===== src/rtl/sipo_demux_pkg.sv =====
// sipo_pkg: shared FSM state type and default frame width for sipo_demux
package sipo_pkg;
    typedef enum logic [1:0] {IDLE, DATA, PARITY} state_t;
    localparam int DEFAULT_WIDTH = 8;
endpackage


===== src/rtl/sipo_demux_demux1n.sv =====
// demux1n: 1-to-N one-hot decoder of a slot index, gated by an enable
module demux1n #(
    parameter int N  = 8,
    parameter int CW = $clog2(N)
) (
    input  logic [CW-1:0] sel,
    input  logic          en,
    output logic [N-1:0]  onehot
);
    for (genvar i = 0; i < N; i++) begin : g_dec
        assign onehot[i] = en && (sel == CW'(i));
    end
endmodule


===== src/rtl/sipo_demux.sv =====
// sipo_demux: LSB-first serial-to-parallel frame receiver with optional even parity
module sipo_demux
    import sipo_pkg::*;
#(
    parameter int WIDTH     = DEFAULT_WIDTH,
    parameter bit PARITY_EN = 1'b1
) (
    input  logic             clk,
    input  logic             rst,
    input  logic             din,
    input  logic             din_valid,
    input  logic             sof,
    output logic [WIDTH-1:0] dout,
    output logic             dout_valid,
    output logic             parity_err,
    output logic             busy
);
    localparam int CW = $clog2(WIDTH);
    state_t           state;
    logic [CW-1:0]    cnt;
    logic [WIDTH-1:0] shadow, shadow_nxt, we;
    logic             last;
    demux1n #(.N(WIDTH), .CW(CW)) u_dec (
        .sel    (cnt),
        .en     (din_valid && state == DATA && !sof),
        .onehot (we)
    );
    assign shadow_nxt = (shadow & ~we) | ({WIDTH{din}} & we);
    assign last       = cnt == CW'(WIDTH - 1);
    assign busy       = state != IDLE;
    // Frame FSM: sof restarts from any state, data slots fill in order, parity bit commits
    always_ff @(posedge clk or posedge rst) begin
        if (rst) begin
            state      <= IDLE;
            cnt        <= '0;
            shadow     <= '0;
            dout       <= '0;
            dout_valid <= 1'b0;
            parity_err <= 1'b0;
        end else begin
            dout_valid <= 1'b0;
            if (din_valid && sof) begin
                shadow <= WIDTH'(din);
                cnt    <= CW'(1);
                state  <= DATA;
            end else if (din_valid && state == DATA) begin
                shadow <= shadow_nxt;
                cnt    <= last ? '0 : cnt + CW'(1);
                if (last && PARITY_EN) begin
                    state <= PARITY;
                end else if (last) begin
                    state      <= IDLE;
                    dout       <= shadow_nxt;
                    dout_valid <= 1'b1;
                end
            end else if (din_valid && state == PARITY) begin
                state      <= IDLE;
                dout       <= shadow;
                parity_err <= din ^ (^shadow);
                dout_valid <= 1'b1;
            end
        end
    end
endmodule


===== config.mk =====
export PLATFORM = ihp-sg13g2
export DESIGN_NAME = sipo_demux
export DESIGN_NICKNAME = d
export VERILOG_FILES = /design/src/rtl/sipo_demux_pkg.sv /design/src/rtl/sipo_demux_demux1n.sv /design/src/rtl/sipo_demux.sv
export SDC_FILE = /design/constraint.sdc
export NUM_CORES = 1
export LEC_CHECK = 0
export BUFFER_PORTS_ARGS = -buffer_cell sg13g2_buf_2
export CORE_MARGIN = 17
export CORE_UTILIZATION = 50
export DETAILED_ROUTE_END_ITERATION = 8
export PLACE_DENSITY = 0.77
export SLEW_MARGIN = 20
export SYNTH_ARGS = -nofsm -noshare
export SYNTH_HDL_FRONTEND = slang
export SYNTH_HIERARCHICAL = 1
export SYNTH_SLANG_ARGS = --single-unit

===== constraint.sdc =====
create_clock -name clk -period 1.4 [get_ports clk]
set_input_delay 0 -clock clk [delete_from_list [all_inputs] [get_ports clk]]
set_output_delay 0 -clock clk [all_outputs]
set_load 0.01 [all_outputs]

===== ihp-sg13g2_excerpts/config.mk =====
# From ihp-sg13g2/config.mk (excerpt)
# A value set with ?= is a default, which the design's own settings replace.
export DONT_USE_CELLS += \
sg13g2_lgcp_1 \
sg13g2_sighold \
sg13g2_slgcp_1 \
sg13g2_dfrbp_2
export CORE_MARGIN ?= 17.5
export PLACE_DENSITY ?= 0.65
export MIN_ROUTING_LAYER    ?= Metal2
export MAX_ROUTING_LAYER    ?= Metal5

===== ihp-sg13g2_excerpts/tech.lef =====
# From ihp-sg13g2/lef/sg13g2_tech.lef (excerpt)
LAYER Metal2
  TYPE ROUTING ;
  DIRECTION VERTICAL ;
  PITCH 0.48 ;
  WIDTH 0.20 ;
END Metal2
LAYER Metal3
  TYPE ROUTING ;
  DIRECTION HORIZONTAL ;
  PITCH 0.42 ;
  WIDTH 0.20 ;
END Metal3
LAYER Metal4
  TYPE ROUTING ;
  DIRECTION VERTICAL ;
  PITCH 0.48 ;
  WIDTH 0.20 ;
END Metal4
LAYER Metal5
  TYPE ROUTING ;
  DIRECTION HORIZONTAL ;
  PITCH 0.42 ;
  WIDTH 0.20 ;
END Metal5
# From ihp-sg13g2/lef/sg13g2_stdcell.lef (excerpt)
SITE CoreSite
  CLASS CORE ;
  SIZE 0.48 BY 3.78 ;
END CoreSite

===== ihp-sg13g2_excerpts/setRC.tcl =====
# From ihp-sg13g2/setRC.tcl (excerpt)
# kohm/um and pF/um, for estimates until the routed wires are extracted.
set_layer_rc -layer Metal2 -resistance 2.53519E-03 -capacitance 1.69121E-04
set_layer_rc -layer Metal3 -resistance 1.54329E-03 -capacitance 1.82832E-04
set_layer_rc -layer Metal4 -resistance 6.31424E-04 -capacitance 1.66454E-04
set_layer_rc -layer Metal5 -resistance 6.84051E-04 -capacitance 8.57431E-05
set_wire_rc -signal -resistance 2.07259E-03 -capacitance 1.73072E-04
set_wire_rc -clock -resistance 2.48603E-03 -capacitance 1.44812E-04

===== ihp-sg13g2_excerpts/cells.lib =====
/* Excerpt of the cell library that the flow read, with its values unchanged. It holds, for a
   selection of cell families, the type with the most total area after synthesis of run 1. Some
   cells of the worst setup path after synthesis of run 1 are included. Delay tables are given for
   some arcs of that path. Where several tables fit an arc's edges, the slowest sets its delay;
   tables that set no delay on this path are left out. The other tables are samples, cut to their
   first index points. Everything else is left out. */
/* ihp-sg13g2/lib/sg13g2_stdcell_typ_1p20V_25C.lib */
library (sg13g2_stdcell_typ_1p20V_25C) {
  delay_model : table_lookup;
  capacitive_load_unit (1,pf);
  leakage_power_unit : "1pW";
  time_unit : "1ns";
  voltage_unit : "1V";
  nom_temperature : 25;
  nom_voltage : 1.2;
  operating_conditions (sg13g2_stdcell_typ_1p20V_25C) {
    process : 1;
    temperature : 25;
    voltage : 1.2;
  }
  power_lut_template (POWER_7x7ds1) {
    variable_1 : input_transition_time;
    variable_2 : total_output_net_capacitance;
  }
  lu_table_template (TIMING_DELAY_7x7ds1) {
    variable_1 : input_net_transition;
    variable_2 : total_output_net_capacitance;
  }
  power_lut_template (passive_POWER_7x1ds1) {
    variable_1 : input_transition_time;
  }
  cell (sg13g2_dfrbpq_1) {
    area : 48.9888;
    cell_leakage_power : 510.516;
    pin (Q) {
      direction : "output";
      function : "IQ";
    }
    pin (CLK) {
      direction : "input";
      capacitance : 0.00276968;
      internal_power () {
        rise_power (passive_POWER_7x1ds1) {
          index_1 ("0.0186, 0.0966, 0.174");
          values ( \
            "0.0110468, 0.0106605, 0.0106869" \
          );
        }
      }
    }
    pin (D) {
      direction : "input";
      capacitance : 0.00141962;
    }
    pin (RESET_B) {
      direction : "input";
      capacitance : 0.00508666;
    }
    ff (IQ,IQN) {
      clear : "RESET_B'";
      clocked_on : "CLK";
      next_state : "D";
    }
  }
  cell (sg13g2_mux2_1) {
    area : 18.144;
    cell_leakage_power : 246.339;
    pin (X) {
      direction : "output";
      function : "(!S*A0)+(S*A1)";
      timing () {
        related_pin : "S";
        timing_sense : negative_unate;
        timing_type : combinational;
        when : "(A0 * !A1)";
        cell_fall (TIMING_DELAY_7x7ds1) {
          index_1 ("0.0186, 0.0966, 0.174, 0.3294, 0.6408, 1.263, 2.5074");
          index_2 ("0.001, 0.0234, 0.039, 0.0648, 0.108, 0.18, 0.3");
          values ( \
            "0.138607, 0.204684, 0.240811, 0.299048, 0.395457, 0.555442, 0.821987", \
            "0.171992, 0.237997, 0.274246, 0.332492, 0.428918, 0.58914, 0.855724", \
            "0.193266, 0.259153, 0.295551, 0.353757, 0.450214, 0.610351, 0.876965", \
            "0.223782, 0.289763, 0.326061, 0.384371, 0.480781, 0.640974, 0.90745", \
            "0.268417, 0.334422, 0.370815, 0.429111, 0.525507, 0.685743, 0.952196", \
            "0.330238, 0.396961, 0.433315, 0.491585, 0.588106, 0.748273, 1.01484", \
            "0.412935, 0.481315, 0.517845, 0.576458, 0.672935, 0.833431, 1.0999" \
          );
        }
      }
      internal_power () {
        related_pin : "S";
        rise_power (POWER_7x7ds1) {
          index_1 ("0.0186, 0.0966, 0.174");
          index_2 ("0.001, 0.0234");
          values ( \
            "0.00907677, 0.00945737", \
            "0.00898543, 0.00934673", \
            "0.00895423, 0.00924473" \
          );
        }
      }
    }
    pin (A0) {
      direction : "input";
      capacitance : 0.00278055;
    }
    pin (A1) {
      direction : "input";
      capacitance : 0.00288461;
    }
    pin (S) {
      direction : "input";
      capacitance : 0.00505031;
    }
  }
  cell (sg13g2_nand2_1) {
    area : 7.2576;
    cell_leakage_power : 81.2456;
    pin (Y) {
      direction : "output";
      function : "!(A*B)";
    }
    pin (A) {
      direction : "input";
      capacitance : 0.00288593;
    }
    pin (B) {
      direction : "input";
      capacitance : 0.00297812;
    }
  }
  cell (sg13g2_nand2b_2) {
    area : 14.5152;
    pin (Y) {
      direction : "output";
      function : "!(!A_N*B)";
      timing () {
        related_pin : "B";
        timing_sense : negative_unate;
        timing_type : combinational;
        cell_fall (TIMING_DELAY_7x7ds1) {
          index_1 ("0.0186, 0.0966, 0.174, 0.3294, 0.6408, 1.263, 2.5074");
          index_2 ("0.001, 0.0468, 0.078, 0.1296, 0.216, 0.36, 0.6");
          values ( \
            "0.0274965, 0.129096, 0.195818, 0.305778, 0.489816, 0.795967, 1.30659", \
            "0.0485484, 0.170376, 0.237851, 0.348011, 0.532262, 0.838785, 1.34963", \
            "0.0602434, 0.206255, 0.277839, 0.389677, 0.573805, 0.880281, 1.39175", \
            "0.0761152, 0.262702, 0.346226, 0.467526, 0.655995, 0.963397, 1.47363", \
            "0.099079, 0.347005, 0.453088, 0.598841, 0.810331, 1.13004, 1.64208", \
            "0.131598, 0.468002, 0.607383, 0.796731, 1.05601, 1.42521, 1.97253", \
            "0.178514, 0.631787, 0.824381, 1.07649, 1.41881, 1.88333, 2.53376" \
          );
        }
      }
    }
    pin (A_N) {
      direction : "input";
      capacitance : 0.00219968;
    }
    pin (B) {
      direction : "input";
      capacitance : 0.00561566;
    }
  }
  cell (sg13g2_nor2b_2) {
    area : 12.7008;
    pin (Y) {
      direction : "output";
      function : "!(A+!B_N)";
      timing () {
        related_pin : "B_N";
        timing_sense : positive_unate;
        timing_type : combinational;
        cell_rise (TIMING_DELAY_7x7ds1) {
          index_1 ("0.0186, 0.0966, 0.174, 0.3294, 0.6408, 1.263, 2.5074");
          index_2 ("0.001, 0.0468, 0.078, 0.1296, 0.216, 0.36, 0.6");
          values ( \
            "0.0785573, 0.213982, 0.30378, 0.452294, 0.700361, 1.11411, 1.80351", \
            "0.116584, 0.252127, 0.34221, 0.490906, 0.739416, 1.15316, 1.84362", \
            "0.14183, 0.278166, 0.368214, 0.51686, 0.765546, 1.17908, 1.86885", \
            "0.178896, 0.316831, 0.406917, 0.555457, 0.803968, 1.21797, 1.90772", \
            "0.230183, 0.372619, 0.462722, 0.611102, 0.859727, 1.27363, 1.96328", \
            "0.299348, 0.451771, 0.541562, 0.690273, 0.938432, 1.35275, 2.04218", \
            "0.39223, 0.563752, 0.653312, 0.801278, 1.05065, 1.46385, 2.15312" \
          );
        }
      }
    }
    pin (A) {
      direction : "input";
      capacitance : 0.00567165;
    }
    pin (B_N) {
      direction : "input";
      capacitance : 0.00268047;
    }
  }
  cell (sg13g2_o21ai_1) {
    area : 9.072;
    cell_leakage_power : 126.64;
    pin (Y) {
      direction : "output";
      function : "!((A1+A2)*B1)";
    }
    pin (A1) {
      direction : "input";
      capacitance : 0.00337155;
    }
    pin (A2) {
      direction : "input";
      capacitance : 0.0033406;
    }
    pin (B1) {
      direction : "input";
      capacitance : 0.00320963;
    }
  }
  cell (sg13g2_xnor2_1) {
    area : 14.5152;
    cell_leakage_power : 194.767;
    pin (Y) {
      direction : "output";
      function : "!(A^B)";
    }
    pin (A) {
      direction : "input";
      capacitance : 0.00562179;
    }
    pin (B) {
      direction : "input";
      capacitance : 0.00508831;
    }
  }
}

-- Cells and area after synthesis of run 1, for the excerpt's cell types
- cells by type (cell ; count ; total area (um2)):
    dfrbpq_1 ; 23 ; 1126.7
    mux2_1 ; 10 ; 181.4
    o21ai_1 ; 19 ; 172.4
    nand2_1 ; 13 ; 94.3
    xnor2_1 ; 6 ; 87.1
    nand2b_2 ; 1 ; 14.5
    nor2b_2 ; 1 ; 12.7
    types not in the excerpt (17) ; 44 ; 413.6
    total ; 117 ; 2102.8

-- Worst setup path after synthesis of run 1, arc by arc
No wires, ideal clock.
- path type: reg2reg
- launch clock arrival: 0.0000 ns
- arcs (cell ; pins ; edge in and out ; input transition (ns) ; fanout ; load (pF) ; arc delay (ns) ; arrival at the output (ns)):
    dfrbpq_1 ; CLK->Q ; rise->rise ; 0.0000 ; 5 ; 0.0144 ; 0.1862 ; 0.1862
    nor2b_2 ; B_N->Y ; rise->rise ; 0.0685 ; 1 ; 0.0087 ; 0.1257 ; 0.3120
    buf_8 ; A->X ; rise->rise ; 0.0592 ; 9 ; 0.0270 ; 0.0858 ; 0.3977
    buf_2 ; A->X ; rise->rise ; 0.0287 ; 10 ; 0.0309 ; 0.1068 ; 0.5045
    and2_1 ; B->X ; rise->rise ; 0.0733 ; 2 ; 0.0117 ; 0.1256 ; 0.6301
    nand2b_2 ; B->Y ; rise->fall ; 0.0620 ; 4 ; 0.0146 ; 0.0728 ; 0.7028
    nor3_2 ; C->Y ; fall->rise ; 0.0623 ; 1 ; 0.0030 ; 0.0684 ; 0.7713
    a21oi_1 ; A1->Y ; rise->fall ; 0.0625 ; 1 ; 0.0028 ; 0.0643 ; 0.8355
    nor2_1 ; B->Y ; fall->rise ; 0.0476 ; 1 ; 0.0051 ; 0.0690 ; 0.9046
    mux2_1 ; S->X ; rise->fall ; 0.0689 ; 1 ; 0.0014 ; 0.1614 ; 1.0660
- data arrival time: 1.0660 ns
- required time: 1.2782 ns
- setup slack: 0.2123 ns

==> results list, run 1 <==
- RSZ-0062 raised after global routing: no
- The total overflow left after global routing is 0.
* Worst vdd rail ir drop: 0.002871 V
- The total area inside the core boundary comes to 0.003890 sq mm.
* RR Startpoint: state[0]$_DFFE_PP0P_
- Worst min path class: in2reg
- Number of global-route vias before repair: 905
- After detailed routing, the number of vias per cell comes to 6.181.
* Die Footprint: 0.009771 sq mm
- Aggregate negative setup slack: 0 ns
- The number of slew-limit violations in the final report is 0.
* Ports: 16
- Largest net degree at the start of global routing: 9
- Number of unique standard cell types used by synthesis: 24
* Maximum buffer depth of the clock tree: 2
- Routed length per instance: 23.06 microns
- Timing would allow up to 800.9 MHz.
* Pwr Density: 593.7 mW/mm^2
* Syn nets: 122
- Area fraction in compound gates after synthesis: 13.89%
- After legalization and detailed placement, the total HPWL measured 2.577 mm.
- Of all nets on the critical path, the largest fanout is 6.
* Buffers and inverters on the worst path: 3
* Setup slack after layout: 0.1515 ns
- The initial utilization of the core area, before any placement, comes to 54.06%.
- After synthesis, the largest family of logic cells by area is simple AND/OR/NAND/NOR gates.
- Post-route minimum period: 1.249 ns
- The clock reaches the later pin of the worst-skew pair after 0.20 ns.
- The synthesized netlist devotes 5.522% of its cell area to XOR and XNOR gates.
* TritonCTS sink count: 23
- Worst slack at placement: 0.2883 ns
- Wire length of the first global-routing pass: 5.594 mm
- The post-route netlist has 18.75% of its cells at a drive strength greater than 1.
- Global routing consumed, over all layers together, 5.328% of the routing resources.
- Diodes inserted: 0
- The clock arrives with 0.01356 ns of skew.
- Most frequent CP cell: nor2_1
* Delay-heaviest family, CP: simple AND/OR/NAND/NOR gates
- Crit path required time: 1.49 ns
* Share of synthesized area spent on multiplexers: 8.628%
- Global placement routability congestion: 0.4743
- Worst max-slew margin expressed relative to the limit: 88.59%
* Warning count from the yosys run: 4
* Number of DRC violations after detailed routing: 0
* Leakage power summed over all cells: 0.1068 uW
- Area fraction of the dominant cell type after synthesis: 53.58%
- Critical Path Sink Type: register
- The cell sitting at the root of the clock tree is a buf_2.
- After clock tree synthesis, the setup repair step added 0 buffers.
- In this run the horizontal extent of the chip is 98.85 microns.
- Share of synthesized area occupied by flip-flops and latches: 53.58%
- First-pass iteration count of the detailed router: 4
- Number of instances in the synthesized netlist: 117
- Across the placement rows, the number of tap cells is 0.
- Number of max-fanout violations in the final report: 0
* Transition time at the pin with the least slew margin: 0.2862 ns
- Height of the chip: 98.85 microns
- Portion of the clock cycle consumed by the worst path in the final layout: 89.18%
- Clock input transition at the sequential cells of the worst setup and hold paths: 0.07 ns
- Post-synth design cell area: 0.002103 sq mm
* Class of the most critical setup path: in2reg
* Worst setup path startpoint: din_valid
* Fin. Hold Viols: 0
* Simple-gate portion of the synthesized area: 14.41%
- The routed layout has 890 vias.
- The initial antenna violation count is 0.
- Standard-cell rows: 16
- The detail route stage leaves a number of antenna-violating nets equal to 0.
- Worst path max stage delay: 0.35 ns
- After synthesis the netlist holds a flip-flop and latch count of 23.
- Of all cell types, the one taking the most synthesized area is dfrbpq_1.
- Number of buffers added on ports: 15
- Data arrives at the worst endpoint at 1.34 ns.
- Top FF cell, synth: dfrbpq_1
* Launch point of the worst hold path: sof
- H-tree level count: 2
- Number of failing setup endpoints in the final timing report: 0
- Result of the run: finished, final reports clean
- In this run, post-CTS repair resized a total of 0 instances.
- Post-layout nets: 150
* MaxCap Viol Count: 0
* TritonCTS buffer count: 5
* Cell at the slowest stage of the critical path: dlygate4sd3_1
- After synthesis, the mean cell area works out to 17.97 sq um.
* CTS tree: built
- After the first detailed-routing iteration, the DRC count stood at 114.
- Layout overhead on the synthesized area: 11.22%
- Leading cell types by total area after synthesis: dfrbpq_1, mux2_1, o21ai_1, nand2_1, xnor2_1
- Summed over all layers, the routed wires come to 3.320 mm.
* Element type at the critical path start: input port
* R2R Setup Slk: 0.26 ns
- The signal on the critical path passes through dlygate4sd3_1, buf_2, inv_1, nor2_1, and2_1, nand2b_2, nor3_2, a21oi_1, nor2_1, mux2_1.
## layout by cell type, fill, tap and decap left out
cell type and count:
a21o_1 2, a21oi_1 8, a22oi_1 2, and2_1 1, and2_2 1, buf_1 8
buf_2 20, buf_4 1, dfrbpq_1 23, dlygate4sd3_1 2, inv_1 6, mux2_1 10
nand2_1 13, nand2_2 2, nand2b_1 2, nand2b_2 1, nand4_1 1, nor2_1 8
nor2b_2 1, nor3_1 3, nor3_2 1, o21ai_1 19, or2_1 1, xnor2_1 6
xor2_1 2
## final cells by class
type / count / area, sq um
Multi-Input combinational cell: 84 / 892.7
Fill cell: 215 / 1551
Sequential cell: 23 / 1127
Timing Repair Buffer: 26 / 241.3
Clock inverter: 1 / 5.443
Inverter: 5 / 27.22
Clock buffer: 5 / 45.36
## worst min-delay path: stages
cell	delay (ns)
buf_2	0.08
o21ai_1	0.07
nand2_1	0.04
o21ai_1	0.04
## routing by layer
layer / routed length, microns / GRT usage (%)
Metal2: 1881 / 15.34
Metal3: 1320 / 7.053
Metal4: 118 / 0
Metal5: 0 / 0
## Yosys cell counts (all sizes together) (2+ instances only)
master	n
inv	5
a21o	2
nand2b	3
nor2	8
dfrbpq	23
xnor2	6
buf	5
xor2	2
mux2	10
a22oi	2
a21oi	8
and2	2
o21ai	19
nor3	4
nand2	15
## timing repair
action	in CTS	in global routing
hold buffers	1	1
hold endpoints to repair	1	1
endpoints found under the setup margin	0	0
## power by group
part           total, uW  internal (uW)  switching, uW
Combinational        209           87.8            121
Clock                205           73.6            131
Sequential           975            942           32.3
## state kept, by name, summed over array words and instances, names as in the netlist
signal and count:
dout_valid 1, shadow 8, parity_err 1, dout 8
state 2, cnt 3
## stage by stage
step                      total power, uW  cell area [sq um]  util (%)  hold WS (ns)  std cells
final                                1389               2339     60.12       0.06884        144
after global routing                 1454               2339     60.12       0.06715        144
after CTS                            1394               2322     59.70       0.01540        143
after floorplan                      1153               2103         -       0.06890        117
after global placement               1186               2255     57.98        0.1855        136
after detailed placement             1196               2255     57.98        0.1804        136
## logic make-up after synthesis
group | count (synthesis)
AO/OA/AOI/OAI | 31
XOR/XNOR | 8
buffers and inverters | 10
flip-flops | 23
multiplexers | 10
AND/OR/NAND/NOR | 35
## path summary, 6_finish.rpt
path | endpoint | cells past startpoint
worst max register to register | shadow[0]$_DFFE_PP0P_ | 7
max in group asynchronous | shadow[7]$_DFFE_PP0P_ | 4
worst min-delay path | cnt[1]$_DFFE_PP0P_ | 4
min in group asynchronous | dout[3]$_DFFE_PP0P_ | 2
worst max-delay path | shadow[0]$_DFFE_PP0P_ | 10
worst min register to register | dout[2]$_DFFE_PP0P_ | 1
(Power assumes the default switching activity.)
==> run 2: changes to the inputs <==
Settings changed: CELL_PAD_IN_SITES_DETAIL_PLACEMENT from default to 1, CELL_PAD_IN_SITES_GLOBAL_PLACEMENT from default to 1, CORE_UTILIZATION 50 to 46, PLACE_DENSITY 0.77 to 0.85.
==> run 2 against run 1 <==
  * Cell count is 0.69% higher
  * Worst hold slack worse by 0.0046 ns
  * Flip-flop and latch count unchanged
  * Register-to-register slack got worse by 0.06 ns
  * Clock-buffer cell count is the same
  * Non-clock buffer count rose by 1
  * Sequential share of layout area down 0.11 points
  * Clock power barely moved
  * First-iteration DRC count decreased by 46%
  * Largest cell class unchanged
==> results list, run 2 (synthesized netlist as in run 1, its figures left out) <==
- Die extent in x: 101.6 microns (was 98.85 microns)
* Portion of the clock cycle consumed by the worst path in the final layout: 90.79% (was 89.18%)
- The vias per cell is 6.076 (was 6.181).
- Post-layout nets: 151 (was 150)
- The H-tree depth reported by CTS is 2 (unchanged).
* Post-place instance area: 0.002257 sq mm (was 0.002255 sq mm)
- Number of buffers added on ports: 15 (unchanged)
- Post-route cell area: 0.002344 sq mm (was 0.002339 sq mm)
* Fin. max-slew vios: 0 (unchanged)
* Setup Buffers After CTS: 0 (unchanged)
* Registers with the most flip-flops: dout x8, shadow x8, cnt x3 (unchanged)
- RSZ-0062 raised after global routing: no (unchanged).
- The max-fanout violation count was 0 (unchanged).
* Total vias in the final route: 881 (was 890)
- Max Clock Skew: 0.005027 ns (was 0.01356 ns)
- The remaining antenna violation count after routing is 0 (unchanged).
- Die Footprint: 0.01032 sq mm (was 0.009771 sq mm)
* Worst min path class: in2reg (unchanged)
* Post-route minimum period: 1.271 ns (was 1.249 ns)
- The largest fanout of any net on the critical path is 6 (unchanged).
- The root buffer selected by CTS is buf_2 (unchanged).
* Transition time at the pin with the least slew margin: 0.2262 ns (was 0.2862 ns)
- Worst vdd rail ir drop: 0.009434 V (was 0.002871 V)
- The number of DRC markers after the initial detailed-route iteration was 61 (was 114).
- The placeable core area came to 0.004318 sq mm (was 0.003890 sq mm).
- The worst slew margin relative to its limit is 90.98% (was 88.59%).
- Ports: 16 (unchanged)
- The proportion of layout cells with a drive suffix above 1 came to 19.31% (was 18.75%).
* Largest net degree at the start of global routing: 9 (unchanged)
- The number of global-route vias before repair is 920 (was 905).
* CTS tree: built (unchanged)
* Crit path required time: 1.48 ns (was 1.49 ns)
- First-pass iteration count of the detailed router: 4 (unchanged)
* Class of the most critical setup path: in2reg (unchanged)
* Result of the run: finished, final reports clean (unchanged)
* Clock input transition at the sequential cells of the worst setup and hold paths: 0.07 ns (about the same)
- The global route total overflow came to 0 (unchanged).
- Post-detailed-routing wire length: 3.549 mm (was 3.320 mm)
* Number of DRC violations after detailed routing: 0 (unchanged)
- The number of antenna repair diodes is 0 (unchanged).
- The final RePlAce weighted congestion was 0.4660 (was 0.4743).
* Wire length of the first global-routing pass: 5.889 mm (was 5.594 mm)
- TritonCTS buffer count: 5 (unchanged)
* Element type at the critical path start: input port (unchanged)
- Pwr Density: 595.1 mW/mm^2 (was 593.7 mW/mm^2)
- The starting density of the core is 48.70% (was 54.06%).
- The synthesis-to-finish area growth is 11.48% (was 11.22%).
- Leakage power summed over all cells: 0.1219 uW (was 0.1068 uW)
* MaxCap Viol Count: 0 (unchanged)
- Detailed Place HPWL: 2.680 mm (was 2.577 mm)
- Number of well-tap cells placed: 0 (unchanged)
- Antenna violations before repair: 0 (unchanged)
* Number of failing setup endpoints in the final timing report: 0 (unchanged)
- Fin. Hold Viols: 0 (unchanged)
- Routed length per instance: 24.48 microns (was 23.06 microns)
* Standard-cell rows: 17 (was 16)
- The clock latency of the later-clocked register in the worst-skew pair came to 0.20 ns (about the same).
* Height of the chip: 101.6 microns (was 98.85 microns)
- The leading cell type in the layout, fill and taps excluded was dfrbpq_1 (unchanged).
- The global-route usage over all layers was 5.218% (was 5.328%).
* Peak Freq: 786.8 MHz (was 800.9 MHz)
* Critical path data arrival time: 1.36 ns (was 1.34 ns)
* Critical Path Sink Type: register (unchanged)
* TritonCTS sink count: 23 (unchanged)
- The accumulated negative setup slack was 0 ns (unchanged).
- Maximum buffer depth of the clock tree: 2 (unchanged)
- Commonest non-fill, non-tap cells in the layout: dfrbpq_1, buf_2, o21ai_1, nand2_1, mux2_1 (unchanged).
## run 2: changes by cell type in the layout (fill, tap and decap cells not counted)
| cell | before | now |
|---|---|---|
| buf_2 | 20 | 21 |
| buf_4 | 1 | 0 |
| nor2_1 | 8 | 7 |
| nor2_2 | 0 | 1 |
| buf_1 | 8 | 9 |
## run 2: power breakdown
group	internal (uW)	total (uW)	switching, uW
clock	73.7	208	134
combinational	87.7	205	117
sequential	942	982	40.0
total	1100	1400	291
## run 2: critical path, stage by stage
cell	delay [ns]
dlygate4sd3_1	0.35
buf_2	0.10
inv_1	0.11
nor2_2	0.13
and2_1	0.14
nand2_2	0.09
nor3_1	0.14
a21oi_1	0.10
o21ai_1	0.12
o21ai_1	0.06
## run 2: area by class of cell
type                       instances  area (sq um)
clock inverter                     1         5.443
clock buffer                       5         45.36
multi-input combinational         84         896.3
timing repair buffer              27         243.1
inverter                           5         27.22
fill                             280          1974
sequential                        23          1127
## run 2: path summary, 6_finish.rpt
check | cells past startpoint | to | start | slack (ns)
worst max-delay path | 10 | shadow[4]$_DFFE_PP0P_ | din_valid | 0.13
min in group asynchronous | 2 | dout[3]$_DFFE_PP0P_ | rst | 0.16
worst max register to register | 7 | shadow[4]$_DFFE_PP0P_ | state[0]$_DFFE_PP0P_ | 0.20
max in group asynchronous | 3 | cnt[0]$_DFFE_PP0P_ | rst | 0.96
worst min-delay path | 3 | state[0]$_DFFE_PP0P_ | sof | 0.06
worst min register to register | 1 | dout[7]$_DFFE_PP0P_ | dout[7]$_DFFE_PP0P_ | 0.32
## run 2: layer usage
| metal | global-route usage, % | routed length [microns] | vias to the layer above |
|---|---|---|---|
| Metal1 | - | - | 470 |
| Metal2 | 14.48 | 2045 | 409 |
| Metal4 | 0 | 2 | 0 |
| Metal5 | 0 | 0 | - |
| Metal3 | 7.398 | 1501 | 2 |
## run 2: metrics by stage
| step | instances | setup WS (ns) | hold slack (ns) | util, % | power [uW] |
|---|---|---|---|---|---|
| floorplan | 117 | 0.2123 | 0.06890 | - | 1153 |
| global placement | 137 | 0.3008 | 0.1813 | 52.27 | 1185 |
| detailed placement | 137 | 0.1975 | 0.1924 | 52.27 | 1199 |
| CTS | 144 | 0.05912 | 0.0007496 | 53.82 | 1397 |
| global route | 145 | 0.03807 | 0.06278 | 54.29 | 1455 |
| finish | 145 | 0.1289 | 0.06424 | 54.29 | 1395 |
## run 2: what timing repair did
action / CTS / global route
endpoints found under the setup margin: 0 / 2
hold buffers: 1 / 1
hold endpoints to repair: 1 / 1
gates resized for setup: 0 / 1
==> run 3: changes to the inputs <==
Settings changed: PLACE_DENSITY 0.85 to 0.84, SYNTH_HIERARCHICAL 1 to default.
==> run 3 against run 2 <==
  * Clock power about the same
  * Fmax up 21%
  * Worst setup slack better by 0.22 ns
  * Cell count down 9.7%
  * Clock-buffer cell count unchanged
  * Sequential power up 11%
  * Critical path type is now reg2reg
  * First-iteration DRC count down 26%
  * Global-route usage down 0.45 points
==> results list, run 3 <==
* Metal2 Routed Length: 1.798 mm (was 2.045 mm)
- Fin. max-slew vios: 0 (unchanged)
- The number of maximum-capacitance violations was 0 (unchanged).
- Result of the run: finished, final reports clean (unchanged).
* Portion of the clock cycle consumed by the worst path in the final layout: 74.77% (was 90.79%)
* Layout overhead on the synthesized area: 8.673% (was 11.48%)
- Standard-cell rows: 17 (unchanged)
* Antenna violations before repair: 0 (unchanged)
- Hold-fix buffers at CTS: 1 (unchanged)
- The dominant register cell in the synthesized netlist is dfrbpq_1 (unchanged).
- The vias per cell came to 5.939 (was 6.076).
- Crit-path cells: nand2b_2, nor3_2, nand3b_1, mux2_1, and2_1 (was dlygate4sd3_1, buf_2, inv_1, nor2_2, and2_1, nand2_2, nor3_1, a21oi_1, o21ai_1, o21ai_1)
- Die Footprint: 0.01029 sq mm (was 0.01032 sq mm)
* Number of DRC violations after detailed routing: 0 (unchanged)
- Starting density of the core: 48.79% (was 48.70%)
* CTS Root Cell: buf_2 (unchanged)
- Element type at the critical path start: register (was input port)
- DR iter-0 viols: 45 (was 61)
- The cell at the slowest stage of the critical path is dfrbpq_1 (was dlygate4sd3_1).
* Hold path endpoint: shadow[5]$_DFFE_PP0P_ (was state[0]$_DFFE_PP0P_)
- The TritonCTS clock tree is built (unchanged).
- The synthesized area divided by synthesized cell count was 19.74 sq um (was 17.97 sq um).
* Share of synthesized area occupied by flip-flops and latches: 53.86% (was 53.58%)
- Most common cell after layout, fill and taps aside: dfrbpq_1 (unchanged)
- Diodes inserted: 0 (unchanged)
* Clock input transition at the sequential cells of the worst setup and hold paths: 0.07 ns (about the same)
- Registers with the most flip-flops: dout x8, shadow x8, cnt x3 (unchanged)
- The total number of nets in the final design is 137 (was 151).
* RR Startpoint: state[1]$_DFFE_PP0P_ (was state[0]$_DFFE_PP0P_)
- The maximum frequency from static timing analysis came to 955.3 MHz (was 786.8 MHz).
- The routed length on Metal4 was 16 microns (was 2 microns).
* Worst vdd rail ir drop: 0.004489 V (was 0.009434 V)
* Max Clock Skew: 0.009318 ns (was 0.005027 ns)
- The number of buffer and inverter stages on the critical path is 0 (was 3).
* Largest net degree at the start of global routing: 9 (unchanged)
- The final period demand of the worst path came to 1.047 ns (was 1.271 ns).
- RSZ-0062 raised after global routing: no (unchanged).
- The accumulated negative setup slack came to 0 ns (unchanged).
* Number of max-fanout violations in the final report: 0 (unchanged)
- Amount of wire on Metal3 after detailed routing: 1.374 mm (was 1.501 mm)
- Fin. Hold Viols: 0 (unchanged)
- Post-route total power: 1660 uW (was 1395 uW)
* Number of global-route vias before repair: 889 (was 920)
- Total grt overflow: 0 (unchanged)
- Number of instances in the synthesized netlist: 106 (was 117)
- TritonCTS buffer count: 5 (unchanged)
* Detailed Place HPWL: 2.530 mm (was 2.680 mm)
- Setup Buffers After CTS: 0 (unchanged)
- The capture point of the worst reg-to-reg path was shadow[2]$_DFFE_PP0P_ (was shadow[4]$_DFFE_PP0P_).
- Post-place instance area: 0.002206 sq mm (was 0.002257 sq mm)
- Post-synth design cell area: 0.002092 sq mm (was 0.002103 sq mm)
- Worst max-slew margin expressed relative to the limit: 90.72% (was 90.98%)
- Launch point of the worst hold path: din (was sof)
* Most frequent cells after synthesis: dfrbpq_1, mux2_1, nand2_1, xnor2_1, nand3_1 (was dfrbpq_1, o21ai_1, nand2_1)
- The type of the worst setup path is reg2reg (was in2reg).
* Number of failing setup endpoints in the final timing report: 0 (unchanged)
* Number of buffers added on ports: 15 (unchanged)
- Total vias in the final route: 778 (was 881)
- The length of the first detailed-routing pass in iterations is 4 (unchanged).
* Post-detailed-routing wire length: 3.188 mm (was 3.549 mm)
- The final RePlAce weighted congestion is 0.4684 (was 0.4660).
- H-tree level count: 2 (unchanged)
- Post-route cell area: 0.002273 sq mm (was 0.002344 sq mm)
* Leakage power summed over all cells: 0.1232 uW (was 0.1219 uW)
- Worst min path class: in2reg (unchanged)
- The height of the die came to 101.4 microns (was 101.6 microns).
* Routed length per instance: 24.34 microns (was 24.48 microns)
* Warning count from the yosys run: 1 (was 4)
- Critical Path Sink Type: register (unchanged)
- The first-pass GRT wire length is 5.414 mm (was 5.889 mm).
- The cell area power density came to 730.3 mW/mm^2 (was 595.1 mW/mm^2).
* Combined global-route utilization of all metal layers: 4.770% (was 5.218%)
- The worst endpoint required time came to 1.49 ns (was 1.48 ns).
* Delay-heaviest family, CP: simple AND/OR/NAND/NOR gates (was buffers and inverters)
* Ports: 16 (unchanged)
- Cell depth of the worst flop-to-flop path: 5 (was 7)
- The synthesis-stage register bit count was 23 (unchanged).
- Final core utilization: 53.03% (was 54.29%)
- Antenna-violating nets left: 0 (unchanged)
- Number of unique standard cell types used by synthesis: 26 (was 24)
- Core Footprint: 0.004287 sq mm (was 0.004318 sq mm)
- Die extent in x: 101.4 microns (was 101.6 microns)
- The critical path data arrival time is 1.14 ns (was 1.36 ns).
- The largest fanout of any net on the critical path was 5 (was 6).
- The largest stage delay on the critical path came to 0.23 ns (was 0.35 ns).
- Library cell with the highest instance count after synthesis: dfrbpq_1 (unchanged)
- The number of buffers on the longest clock path came to 2 (unchanged).
- The clock latency of the later-clocked register in the worst-skew pair is 0.20 ns (about the same).
- The layout filler cell count is 286 (was 280).
- The number of clock sinks was 23 (unchanged).
- Number of well-tap cells placed: 0 (unchanged)
- The proportion of layout cells with a drive suffix above 1 is 19.08% (was 19.31%).
* Area fraction of the dominant cell type after synthesis: 53.86% (was 53.58%)
* Post-synthesis cell type with the largest combined area: dfrbpq_1 (unchanged)
- The worst reg-to-reg setup slack came to 0.35 ns (was 0.20 ns).
- Hold depth: 3 (unchanged)
- Syn nets: 111 (was 122)
- The worst-margin pin slew was 0.2328 ns (was 0.2262 ns).
* Leading cell types by total area after synthesis: dfrbpq_1, mux2_1, xnor2_1, nand3_1, nand2_1 (was dfrbpq_1, mux2_1, o21ai_1, nand2_1, xnor2_1)
- Commonest non-fill, non-tap cells in the layout: dfrbpq_1, buf_2, mux2_1, nand2_1, xnor2_1 (was dfrbpq_1, buf_2, o21ai_1, nand2_1, mux2_1).
- Resized Gates After CTS: 0 (unchanged)
## run 3: changes by cell type after synthesis, moves of 3 or more
cell     delta
nand2_1     -4
xnor2_1     +3
nand3_1     +8
a21oi_1     -3
and2_1      +4
o21ai_1    -14
nor2_1      -6
## run 3: metrics by stage
step                      worst slack [ns]  std cells  hold WS [ns]
after detailed placement            0.3673        124        0.1944
after CTS                           0.3429        131       0.01894
final                               0.3533        131       0.01868
after global routing                0.2582        131       0.02434
after global placement              0.4169        124        0.1882
after floorplan                     0.5039        106        0.1022
## run 3: final cells by class
type / count / area [sq um] / share of cell area (%)
clock inverter: 1 / 5.443 / 0.2394
multi-input combinational: 73 / 858.2 / 37.75
inverter: 5 / 27.22 / 1.197
timing repair buffer: 24 / 210.5 / 9.258
sequential: 23 / 1127 / 49.56
clock buffer: 5 / 45.36 / 1.995
## run 3: report_power, final
group | switching (uW) | internal [uW]
clock | 131 | 73.5
combinational | 183 | 179
sequential | 69.6 | 1020
total | 384 | 1280
## run 3: how the worst max path moves through the flow
stage	cells after the start	start	to	slack [ns]
final	5	state[1]$_DFFE_PP0P_	shadow[2]$_DFFE_PP0P_	0.35
after global routing	5	state[1]$_DFFE_PP0P_	shadow[3]$_DFFE_PP0P_	0.26
after detailed placement	5	state[1]$_DFFE_PP0P_	shadow[2]$_DFFE_PP0P_	0.37
after CTS	5	state[1]$_DFFE_PP0P_	shadow[3]$_DFFE_PP0P_	0.34
after global placement	5	state[1]$_DFFE_PP0P_	shadow[3]$_DFFE_PP0P_	0.42
after floorplan	5	state[1]$_DFFE_PP0P_	shadow[6]$_DFFE_PP0P_	0.50
## run 3: kinds of logic after synthesis
| group | share of synthesized area (%) |
|---|---|
| DFF | 53.86 |
| muxes | 10.41 |
| and+or+nand+nor | 17.00 |
| buffers and inverters | 5.117 |
| AOI/OAI and AO/OA | 5.981 |
| xor gates and xnor gates | 7.633 |
## run 3: per-layer routing
layer / global-route usage, % / vias to the layer above / share of wire (%)
Metal1: - / 425 / -
Metal2: 12.12 / 349 / 56
Metal5: 0 / - / 0
Metal4: 0 / 0 / 0.50
Metal3: 7.571 / 4 / 43
## run 3: tightest hold or removal path: stages
cell and delay, ns:
buf_2 0.10, nand3_1 0.05, nand2_1 0.05
